==> config.mk <==
export PLATFORM = asap7
export DESIGN_NAME = hazard_ctrl_unit
export DESIGN_NICKNAME = d
export VERILOG_FILES = /design/src/rtl/hazard_ctrl_unit.sv
export SDC_FILE = /design/constraint.sdc
export NUM_CORES = 1
export LEC_CHECK = 0
export BUFFER_PORTS_ARGS = -buffer_cell BUFx2_ASAP7_75t_R
export CORE_ASPECT_RATIO = 1.75
export CORE_UTILIZATION = 47
export CORNER = BC
export CTS_BUF_LIST = BUFx2_ASAP7_75t_R
export CTS_CLUSTER_SIZE = 20
export DETAILED_ROUTE_END_ITERATION = 7
export GPL_TIMING_DRIVEN = 0
export PLACE_DENSITY = 0.81
export SLEW_MARGIN = 20
export SYNTH_ARGS = -nofsm -noshare
export SYNTH_HDL_FRONTEND = slang
export SYNTH_SLANG_ARGS = --single-unit
==> constraint.sdc <==
# times in ps, capacitances in fF
create_clock -name clk -period 330 [get_ports clk]
set_clock_uncertainty 5 [all_clocks]
set_input_delay 33 -clock clk [delete_from_list [all_inputs] [get_ports clk]]
set_output_delay 33 -clock clk [all_outputs]
set_load 10 [all_outputs]
==> src/rtl/hazard_ctrl_unit.sv <==
// Load-use / taken-branch hazard controller beside the ID stage.
// Drives stall/bubble/flush for the pipeline registers and keeps saturating event counters.

module hazard_src_cmp #(
    parameter int REG_AW = 5
) (
    input  logic [REG_AW-1:0] src,
    input  logic              vld,
    input  logic [REG_AW-1:0] dst,
    output logic              hit
);
    assign hit = vld && (src == dst);
endmodule

module hazard_ctrl_unit #(
    parameter int REG_AW     = 5,
    parameter int NUM_SRC    = 2,
    parameter int LOAD_LAT   = 1,
    parameter int BR_PENALTY = 1,
    parameter int CNT_W      = 16
) (
    input  logic                      clk,
    input  logic                      rst_n,
    input  logic [NUM_SRC*REG_AW-1:0] id_src,
    input  logic [NUM_SRC-1:0]        id_src_vld,
    input  logic [REG_AW-1:0]         ex_dst,
    input  logic                      ex_mem_read,
    input  logic                      br_taken,
    output logic                      stall,
    output logic                      bubble,
    output logic                      flush,
    output logic                      busy,
    output logic [CNT_W-1:0]          stall_cnt,
    output logic [CNT_W-1:0]          flush_cnt
);
    typedef enum logic [1:0] {IDLE, LSTALL, FLUSH} state_t;

    localparam int REM_W = 4;
    localparam logic [REM_W-1:0] LD_RELOAD = REM_W'(LOAD_LAT - 1);
    localparam logic [REM_W-1:0] BR_RELOAD = REM_W'(BR_PENALTY - 1);

    state_t             state, state_nxt;
    logic [REM_W-1:0]   rem, rem_nxt;
    logic [NUM_SRC-1:0] src_hit;
    logic               hit;

    for (genvar g = 0; g < NUM_SRC; g++) begin : g_src
        hazard_src_cmp #(.REG_AW(REG_AW)) u_cmp (
            .src (id_src[g*REG_AW +: REG_AW]),
            .vld (id_src_vld[g]),
            .dst (ex_dst),
            .hit (src_hit[g])
        );
    end

    // r0 is hardwired zero, so a load targeting it can never create a dependency
    assign hit = ex_mem_read && (ex_dst != '0) && (|src_hit);

    always_comb begin
        state_nxt = state;
        rem_nxt   = rem;
        stall     = 1'b0;
        bubble    = 1'b0;
        flush     = 1'b0;
        if (br_taken) begin
            flush = 1'b1;
            if (BR_PENALTY > 1) begin
                state_nxt = FLUSH;
                rem_nxt   = BR_RELOAD;
            end else begin
                state_nxt = IDLE;
                rem_nxt   = '0;
            end
        end else begin
            case (state)
                IDLE: begin
                    if (hit) begin
                        stall  = 1'b1;
                        bubble = 1'b1;
                        if (LOAD_LAT > 1) begin
                            state_nxt = LSTALL;
                            rem_nxt   = LD_RELOAD;
                        end
                    end
                end
                LSTALL: begin
                    stall   = 1'b1;
                    bubble  = 1'b1;
                    rem_nxt = rem - 1'b1;
                    if (rem == 1) state_nxt = IDLE;
                end
                FLUSH: begin
                    flush   = 1'b1;
                    rem_nxt = rem - 1'b1;
                    if (rem == 1) state_nxt = IDLE;
                end
                default: begin
                    state_nxt = IDLE;
                    rem_nxt   = '0;
                end
            endcase
        end
        // held-in-reset pipeline must see no control activity
        if (!rst_n) begin
            stall  = 1'b0;
            bubble = 1'b0;
            flush  = 1'b0;
        end
    end

    assign busy = rst_n && (state != IDLE);

    always_ff @(posedge clk) begin
        if (!rst_n) begin
            state     <= IDLE;
            rem       <= '0;
            stall_cnt <= '0;
            flush_cnt <= '0;
        end else begin
            state <= state_nxt;
            rem   <= rem_nxt;
            if (stall && (stall_cnt != '1)) stall_cnt <= stall_cnt + 1'b1;
            if (flush && (flush_cnt != '1)) flush_cnt <= flush_cnt + 1'b1;
        end
    end
endmodule
[Word level (Yosys, flattened, before mapping)]
Index checks and enable logic that the tools add are counted.
W data, S select, Z words.
Storage, ports and cells
  register bits after elaboration: 38
  logic and storage cells: 41
  output and inout port bits: 36
Operators by class
  reductions and logical operators: 14
  add/subtract/negate cells: 3
  equal/unequal tests: 8
  bitwise operators: 2
  muxes and demuxes: 10
Operators by type and width (number)
  $add A16 B1 Y16 const B: 2
  $ne A16 B16 Y1 const B: 2
  $eq A5 B5 Y1: 2
  $pmux W4 S2: 1
  $logic_and A1 B1 Y1: 7
  $mux W1: 6
  $reduce_or A2 Y1: 3
  $reduce_bool A5 Y1: 1
  $eq A4 B1 Y1 const B: 1
  $pmux W2 S2: 1
  $sub A4 B1 Y4 const B: 1
  $eq A2 B1 Y1 const B: 1
  $eq A2 B2 Y1 const B: 1
  $logic_not A2 Y1: 1
  $mux W2: 1
  $ne A2 B1 Y1 const B: 1
  $not A1 Y1: 2
  $pmux W1 S2: 1
  $reduce_and A2 Y1: 1
  $reduce_bool A2 Y1: 1

[Logic depth before layout (Yosys ltp)]
Gate-level depths: netlist of run 1.
  depth in word-level cells: 9
  depth in mapped cells: 7
  depth with buffers taken out: 6

[Modules after synthesis]
From an unflattened synthesis of run 1, not the netlist that was laid out.
Second synthesis, totals
  cell total of the unflattened synthesis: 218
  area, all modules: 27.410 um^2
Modules (own cells, without submodules)
  hazard_ctrl_unit: area each 25.311 um^2, instances 1, cells an instance 202
  hazard_src_cmp: area each 1.050 um^2, instances 2, cells an instance 8

[Least setup slack after synthesis of run 1]
No wires, ideal clock.
  kind: in2out
  start point: in ex_dst[1]
  end point: out stall
  buffers on the path: 2
  stages: 7
  path slack: 86.0 ps
  data arrival time: 206.0 ps
  cell sequence: XNOR2x2 > AND2x2 > AND5x1 > OR2x2 > BUFx2 > AND2x2 > BUFx2
On the way
  word-level cells in the longest chain between the ends: 8
  elaborated cells on any way between the ends: 12
  those cells by class: eq/ne (2); mux (4); reduce/logical (6)
RTL lines
  start: declaration: line 26  | input logic [REG_AW-1:0] ex_dst,
  $eq A5 B5 Y1: line 12  | assign hit = vld && (src == dst);
  $logic_and A1 B1 Y1: line 12
  $reduce_or A2 Y1: line 57  | assign hit = ex_mem_read && (ex_dst != '0) && (|src_hit);
  $logic_and A1 B1 Y1 (*): line 57
  $mux W1 (*)
  $pmux W1 S2 (*)
  $mux W1 (*) (2 in a row)
  end: declaration: line 29  | output logic stall,
Every way passes the cells marked *; elsewhere a longest branch is shown, timed or not.

[Worst setup path after layout of run 1]
  start point: in ex_dst[3]
  end point: out stall
On the way
  word-level cells in the longest chain between the ends: 8
  elaborated cells on any way between the ends: 12
  those cells by class: eq/ne (2); mux (4); reduce/logical (6)
RTL lines
  $eq A5 B5 Y1: line 12
  $logic_and A1 B1 Y1: line 12
  $reduce_or A2 Y1: line 57
  $logic_and A1 B1 Y1 (*): line 57
  $mux W1 (*): line 77  | if (hit) begin
  $pmux W1 S2 (*): line 75  | case (state)
  $mux W1 (*): line 65  | if (br_taken) begin
  $mux W1 (*): line 104  | if (!rst_n) begin
Marks and branches as above.

==> results of run 1 <==
-- final timing paths --
check / from / endpoint
worst max-delay path: ex_dst[3] / stall
worst min-delay path: rst_n / flush_cnt[15]$_SDFFE_PN0P_
worst max register to register: stall_cnt[7]$_SDFFE_PN0P_ / stall_cnt[10]$_SDFFE_PN0P_
worst min register to register: flush_cnt[15]$_SDFFE_PN0P_ / flush_cnt[15]$_SDFFE_PN0P_
-- kinds of logic after synthesis --
kind of cell	Yosys count	synth area share [%]
compound gates	38	15.6
flops	32	35.0
other cells	1	0.164
simple gates	98	35.2
xor+xnor	7	4.27
buf+inv	52	9.80
-- layout make-up --
cell class / count / area share (%)
timing repair buffer: 55 / 12.1
tie: 1 / 0.132
clock inverter: 2 / 0.351
sequential: 32 / 28.1
buffer: 9 / 2.19
inverter: 43 / 5.66
multi-input combinational: 143 / 44.1
clock buffer: 5 / 1.10
tap: 72 / 6.32
-- worst max-delay path, delay by kind of cell --
family / cells / cell delay [ps]
XOR/XNOR: 1 / 21
buffers and inverters: 4 / 79
AND/OR/NAND/NOR: 4 / 86
-- cell usage in the layout (no fill, tap or decap), types with 2 or more instances in the layout --
cell type	count
OR4x1	5
OA21x2	2
AND4x2	3
AND4x1	2
AO21x1	15
XNOR2x2	6
NOR3x1	3
AOI21x1	5
INVx2	2
OR2x2	9
AND2x2	6
OR3x1	14
BUFx2	68
AND5x1	5
OAI21x1	2
DFFHQNx1	32
OR5x1	5
OA211x2	10
NOR2x1	4
AND3x1	21
NAND2x1	18
INVx1	43
-- metal layers --
metal  part of all wire [%]  wire length (um)  vias to the layer above
M1                        -                 -                      898
M2                       32               172                     1116
M3                       52               278                      105
M4                      8.5                45                       32
M5                      6.6                35                        0
M6                        0                 0                        0
M7                        0                 0                        -
-- power by group --
group / internal, W / leakage [nW] / total, W / switching (W)
Clock: 0.0000225 / 0.283 / 0.0000729 / 0.0000505
Combinational: 0.0000146 / 15.0 / 0.0000312 / 0.0000166
Sequential: 0.000146 / 5.28 / 0.000147 / 0.000000897
-- sequential cells by signal, indices dropped and copies added (netlist names) --
name,flops
flush_cnt,16
stall_cnt,16
-- synthesized netlist by cell type, drive strengths merged --
| cell type | count | area [um^2] |
|---|---|---|
| NOR3 | 3 | 0.481 |
| XNOR2 | 7 | 1.14 |
| OA211 | 10 | 1.17 |
| NAND2 | 18 | 1.57 |
| NOR2 | 4 | 0.350 |
| AO21 | 15 | 1.31 |
| TIELO | 1 | 0.0437 |
| DFFHQN | 32 | 9.33 |
| AOI22 | 1 | 0.146 |
| AND3 | 21 | 1.84 |
| AND2 | 6 | 0.525 |
| AND4 | 5 | 0.554 |
| AND5 | 5 | 0.583 |
| OR2 | 9 | 0.787 |
| OR5 | 5 | 0.583 |
| OA222 | 1 | 0.175 |
| OR3 | 16 | 1.46 |
| OAI22 | 1 | 0.146 |
| OA21 | 2 | 0.204 |
| INV | 43 | 1.88 |
| AOI211 | 1 | 0.175 |
| AOI21 | 5 | 0.583 |
| BUF | 9 | 0.729 |
| OR4 | 6 | 0.627 |
| OAI21 | 2 | 0.233 |
-- stage by stage --
| stage | area (um^2) | power (W) |
|---|---|---|
| 6_report | 33.2 | 0.000251 |
| 3_3_place_gp | 32.7 | 0.000184 |
| 2_1_floorplan | 26.6 | 0.000174 |
| 4_1_cts | 33.2 | 0.000251 |
| 3_5_place_dp | 32.7 | 0.000184 |
| 5_1_grt | 33.2 | 0.000256 |
==> flow_metrics.py, run 1 <==
metrics = {
    "status": {
        "status": "complete, no violations",
    },
    "placement": {
        "pre_cts_ws_ps": 70.7,
        "hpwl_um": 431,
        "placed_cells": 355,
        "gp_congestion": 0.513,
        "portBuffers": 55,
    },
    "power": {
        "ir_drop_mv": 4.32,
        "leakage_nw": 20.6,
        "pwr_density_cell_mw_per_mm2": 7550,
    },
    "sta": {
        "max_clock_freq_mhz": 3830,
        "fin_ws_ps": 69.2,
        "maxSlewHeadroom_pct": 86.3,
        "holdWs_ps": 13.6,
        "finalCritPeriodShare_pct": 79.0,
        "hold_violations": 0,
        "min_period_ps": 261,
        "worstMarginPinSlew_ps": 44.0,
        "final-setup-viol-count": 0,
        "tns_ps": 0,
        "grt_setup_unrepaired": "false",
        "drv_slew": 0,
    },
    "logic_synthesis": {
        "synth_cells": 228,
        "synth_nets": 249,
        "syn_area_per_cell_um2": 0.117,
        "synth_cell_types": 31,
        "syn-cell-area_um2": 26.6,
        "ys_seq_area_share_pct": 35.0,
        "ys_seq_elements": 32,
        "yosysWarningCount": 1,
    },
    "setup_path": {
        "cpMostUsedCell": "BUFx2",
        "cp.required_ps": 292,
        "critical_path.max_fanout": 10,
        "start_kind": "primary input",
        "max_stage_delay_ps": 32,
        "path_cells": "BUFx2, XNOR2x2, AND2x2, AND5x1, OR2x2, BUFx2, AND2x2, BUFx2, BUFx2",
        "slowest_stage": "AND5x1",
        "critPathKind": "primary input to output pin",
        "arrival_ps": 223,
        "end_kind": "output pin",
        "r2r_cells": 7,
        "rrSetupSlack_ps": 103,
    },
    "cells_and_area": {
        "final_cells": 362,
        "fin_util_pct": 60.8,
        "area_growth_pct": 24.8,
        "ff_latch_area_um2": 9.33,
        "drive_gt1_share_pct": 38.3,
        "num-fill-cells": 346,
        "diodes": 0,
        "multi_input_area_um2": 14.6,
        "final_nets": 311,
    },
    "floorplanning": {
        "die_height_um": 12.0,
        "ios": 57,
        "num_rows": 36,
        "start_util_pct": 48.8,
        "die_w_um": 7.69,
        "dieArea_um2": 91.9,
        "core_um2": 54.6,
    },
    "global_routing": {
        "grt_max_degree": 11,
        "grt-ovfl-total": 0,
        "busiest_layer": "M3",
        "grt_use_m4_pct": 2.76,
        "grt_pass1_wl_um": 919,
        "grt_pass1_vias": 2292,
        "grtUsagem3_pct": 16.7,
        "gr-usage-all-layers_pct": 7.55,
        "grt_use_m2_pct": 13.6,
    },
    "clocking": {
        "cts_resized": 0,
        "clock_tree.root_cell": "BUFx2",
        "h-tree-depth": 2,
        "cts_made_buffers": 5,
        "cts_num_sinks": 32,
        "insertion_delay_ps": 37,
        "clk_pin_slew_ps": 23,
        "hold_buffers": 0,
        "clockBufferDepth": 2,
        "cts_tree": "done",
        "postCtsSetupBuffers": 0,
    },
    "detailed_routing": {
        "drt_iter0_markers": 15,
        "via_count": 2151,
        "wl_per_cell_um": 1.47,
        "dr.pass1.iters": 3,
        "drt-vias-per-instance": 5.94,
        "antenna_left": 0,
        "remaining_drc_errors": 0,
        "wirelength_um": 532,
    },
    "min_path": {
        "hold_depth": 3,
        "hold_path.class": "primary input to flop",
    },
    "job": {
        "max-cap-violations": 0,
    },
}
Power figures use the tool's default switching activity.
==> inputs of run 2 (changes only) <==
==> constraint.sdc (replaced) <==
# times in ps, capacitances in fF
create_clock -name clk -period 240 [get_ports clk]
set_clock_uncertainty 5 [all_clocks]
set_input_delay 24 -clock clk [delete_from_list [all_inputs] [get_ports clk]]
set_output_delay 24 -clock clk [all_outputs]
set_load 10 [all_outputs]
==> run 2 against run 1 <==
Net effect:
- critical path depth shrank 1
- first-iteration DRC count rose by 67%
- setup slack worse by 59 ps
==> flow_metrics.py, run 2 (synthesized netlist as in run 1, its figures left out) <==
metrics = {
    "setup_path": {
        "r2r_cells": 7,
        "end_kind": "output pin",
        "critical_path.max_fanout": 12,
        "cp_num_buf_inv": 3,
        "cpMostUsedCell": "BUFx2",
        "max_stage_delay_ps": 32,
        "cp.required_ps": 211,
        "critical_path_cell_count": 8,
        "critPathKind": "primary input to output pin",
        "cp_top_family": "simple AND/OR/NAND/NOR gates",
        "slowest_stage": "OR2x2",
        "arrival_ps": 200,
        "start_kind": "primary input",
        "path_cells": "BUFx2, XNOR2x2, OA211x2, AND4x1, OR2x2, AND2x2, BUFx2, BUFx2",
    },
    "cells_and_area": {
        "drive_gt1_share_pct": 38.1,
        "area_growth_pct": 24.5,
        "final_common_cell": "BUFx2",
        "final_nets": 310,
        "reg_top3": "flush_cnt: 16 flops, stall_cnt: 16 flops",
        "diodes": 0,
        "layout_common_cells": "BUFx2, INVx1, DFFHQNx1",
    },
    "sta": {
        "grt_setup_unrepaired": "false",
        "finalCritPeriodShare_pct": 95.6,
        "max_clock_freq_mhz": 4360,
        "min_period_ps": 229,
        "worstMarginPinSlew_ps": 44.2,
        "final-setup-viol-count": 0,
        "drv_slew": 0,
        "fin_ws_ps": 10.6,
        "maxSlewHeadroom_pct": 86.2,
        "hold_violations": 0,
    },
    "global_routing": {
        "gr-usage-all-layers_pct": 7.53,
        "grt-ovfl-total": 0,
        "grt_max_degree": 13,
        "grt_pass1_vias": 2289,
        "grt_pass1_wl_um": 917,
    },
    "power": {
        "p_sw_w": 0.0000928,
        "pwr-share-comb_pct": 12.4,
        "seq_power_share_pct": 58.6,
        "total_power_w": 0.000344,
        "pwr_density_cell_mw_per_mm2": 10400,
        "sw_frac_of_total_pct": 27.0,
        "internal-power_w": 0.000251,
        "ir_drop_mv": 5.95,
        "power_frac_clock_pct": 29.0,
        "leakage_nw": 20.5,
    },
    "clocking": {
        "insertion_delay_ps": 37,
        "clk_pin_slew_ps": 23,
        "clock_tree.root_cell": "BUFx2",
        "clockBufferDepth": 2,
        "cts_resized": 0,
        "cts_num_sinks": 32,
        "hold_buffers": 0,
        "cts_made_buffers": 5,
        "postCtsSetupBuffers": 0,
        "cts_tree": "done",
        "h-tree-depth": 2,
    },
    "detailed_routing": {
        "wl_m4_um": 48,
        "wirelength_um": 535,
        "antenna_left": 0,
        "m2_length_um": 170,
        "drt-vias-per-instance": 6.02,
        "wl_per_cell_um": 1.48,
        "drt_iter0_markers": 25,
        "dr_wl_m3_um": 281,
        "remaining_drc_errors": 0,
        "via_count": 2173,
        "dr.pass1.iters": 2,
        "topRoutingLayerUsed": "M5",
    },
    "floorplanning": {
        "die_height_um": 12.0,
        "start_util_pct": 48.8,
        "die_w_um": 7.69,
        "core_um2": 54.6,
        "dieArea_um2": 91.9,
        "ios": 57,
        "num_rows": 36,
    },
    "job": {
        "max-cap-violations": 0,
    },
    "placement": {
        "portBuffers": 55,
        "pre_cts_ws_ps": -1.29,
        "hpwl_um": 431,
        "gp_congestion": 0.513,
    },
    "status": {
        "status": "complete, no violations",
    },
    "min_path": {
        "hold_path.class": "primary input to flop",
        "hold_depth": 3,
    },
}
==> run 2: power by group through the flow <==
stage | Combinational (W) | Clock, W | Sequential, W
4_1_cts | 0.0000429 | 0.000101 | 0.000202
3_3_place_gp | 0.0000427 | 0 | 0.000210
3_5_place_dp | 0.0000431 | 0 | 0.000210
6_report | 0.0000428 | 0.0000996 | 0.000202
5_1_grt | 0.0000446 | 0.000105 | 0.000202
2_1_floorplan | 0.0000296 | 0 | 0.000210
==> run 2: cell type report <==
type | count | area (um^2)
Buffer | 8 | 0.656
Clock buffer | 5 | 0.365
Clock inverter | 2 | 0.117
Fill cell | 345 | 21.4
Inverter | 43 | 1.88
Multi-Input combinational cell | 143 | 14.6
Sequential cell | 32 | 9.33
Tap cell | 72 | 2.10
Tie cell | 1 | 0.0437
Timing Repair Buffer | 55 | 4.01
==> run 2: path summary, 6_finish.rpt <==
path	start	slack, ps	end
max reg2reg	stall_cnt[7]$_SDFFE_PN0P_	12	stall_cnt[10]$_SDFFE_PN0P_
max	ex_dst[1]	11	stall
min reg2reg	flush_cnt[15]$_SDFFE_PN0P_	34	flush_cnt[15]$_SDFFE_PN0P_
min	rst_n	5	flush_cnt[15]$_SDFFE_PN0P_
==> run 2: metal layers <==
layer,vias up,GRT usage (%)
M7,-,0
M6,0,0
M5,0,3.38
M4,31,2.76
M3,115,16.7
M2,1131,13.6
M1,896,-
==> run 2: metrics by stage <==
| step | util (%) | hold slack [ps] | std cells | cell area (um^2) | TNS, ps |
|---|---|---|---|---|---|
| detailed placement | 60.0 | 33.4 | 355 | 32.7 | -1.29 |
| finish | 60.7 | 4.73 | 361 | 33.1 | 0 |
| global placement | 60.0 | 32.7 | 355 | 32.7 | -1.09 |
| floorplan | - | 25.1 | 228 | 26.6 | 0 |
| CTS | 60.7 | 4.63 | 361 | 33.1 | 0 |
| global route | 60.7 | 4.08 | 361 | 33.1 | 0 |
==> run 2: worst reg2reg max path, stage delays in order (launching register included) <==
cell      delay [ps]
DFFHQNx1          48
OR5x1             40
OR3x2             32
OR3x1             24
BUFx6f            16
AND5x1            24
AO21x1            15
OA211x2           25
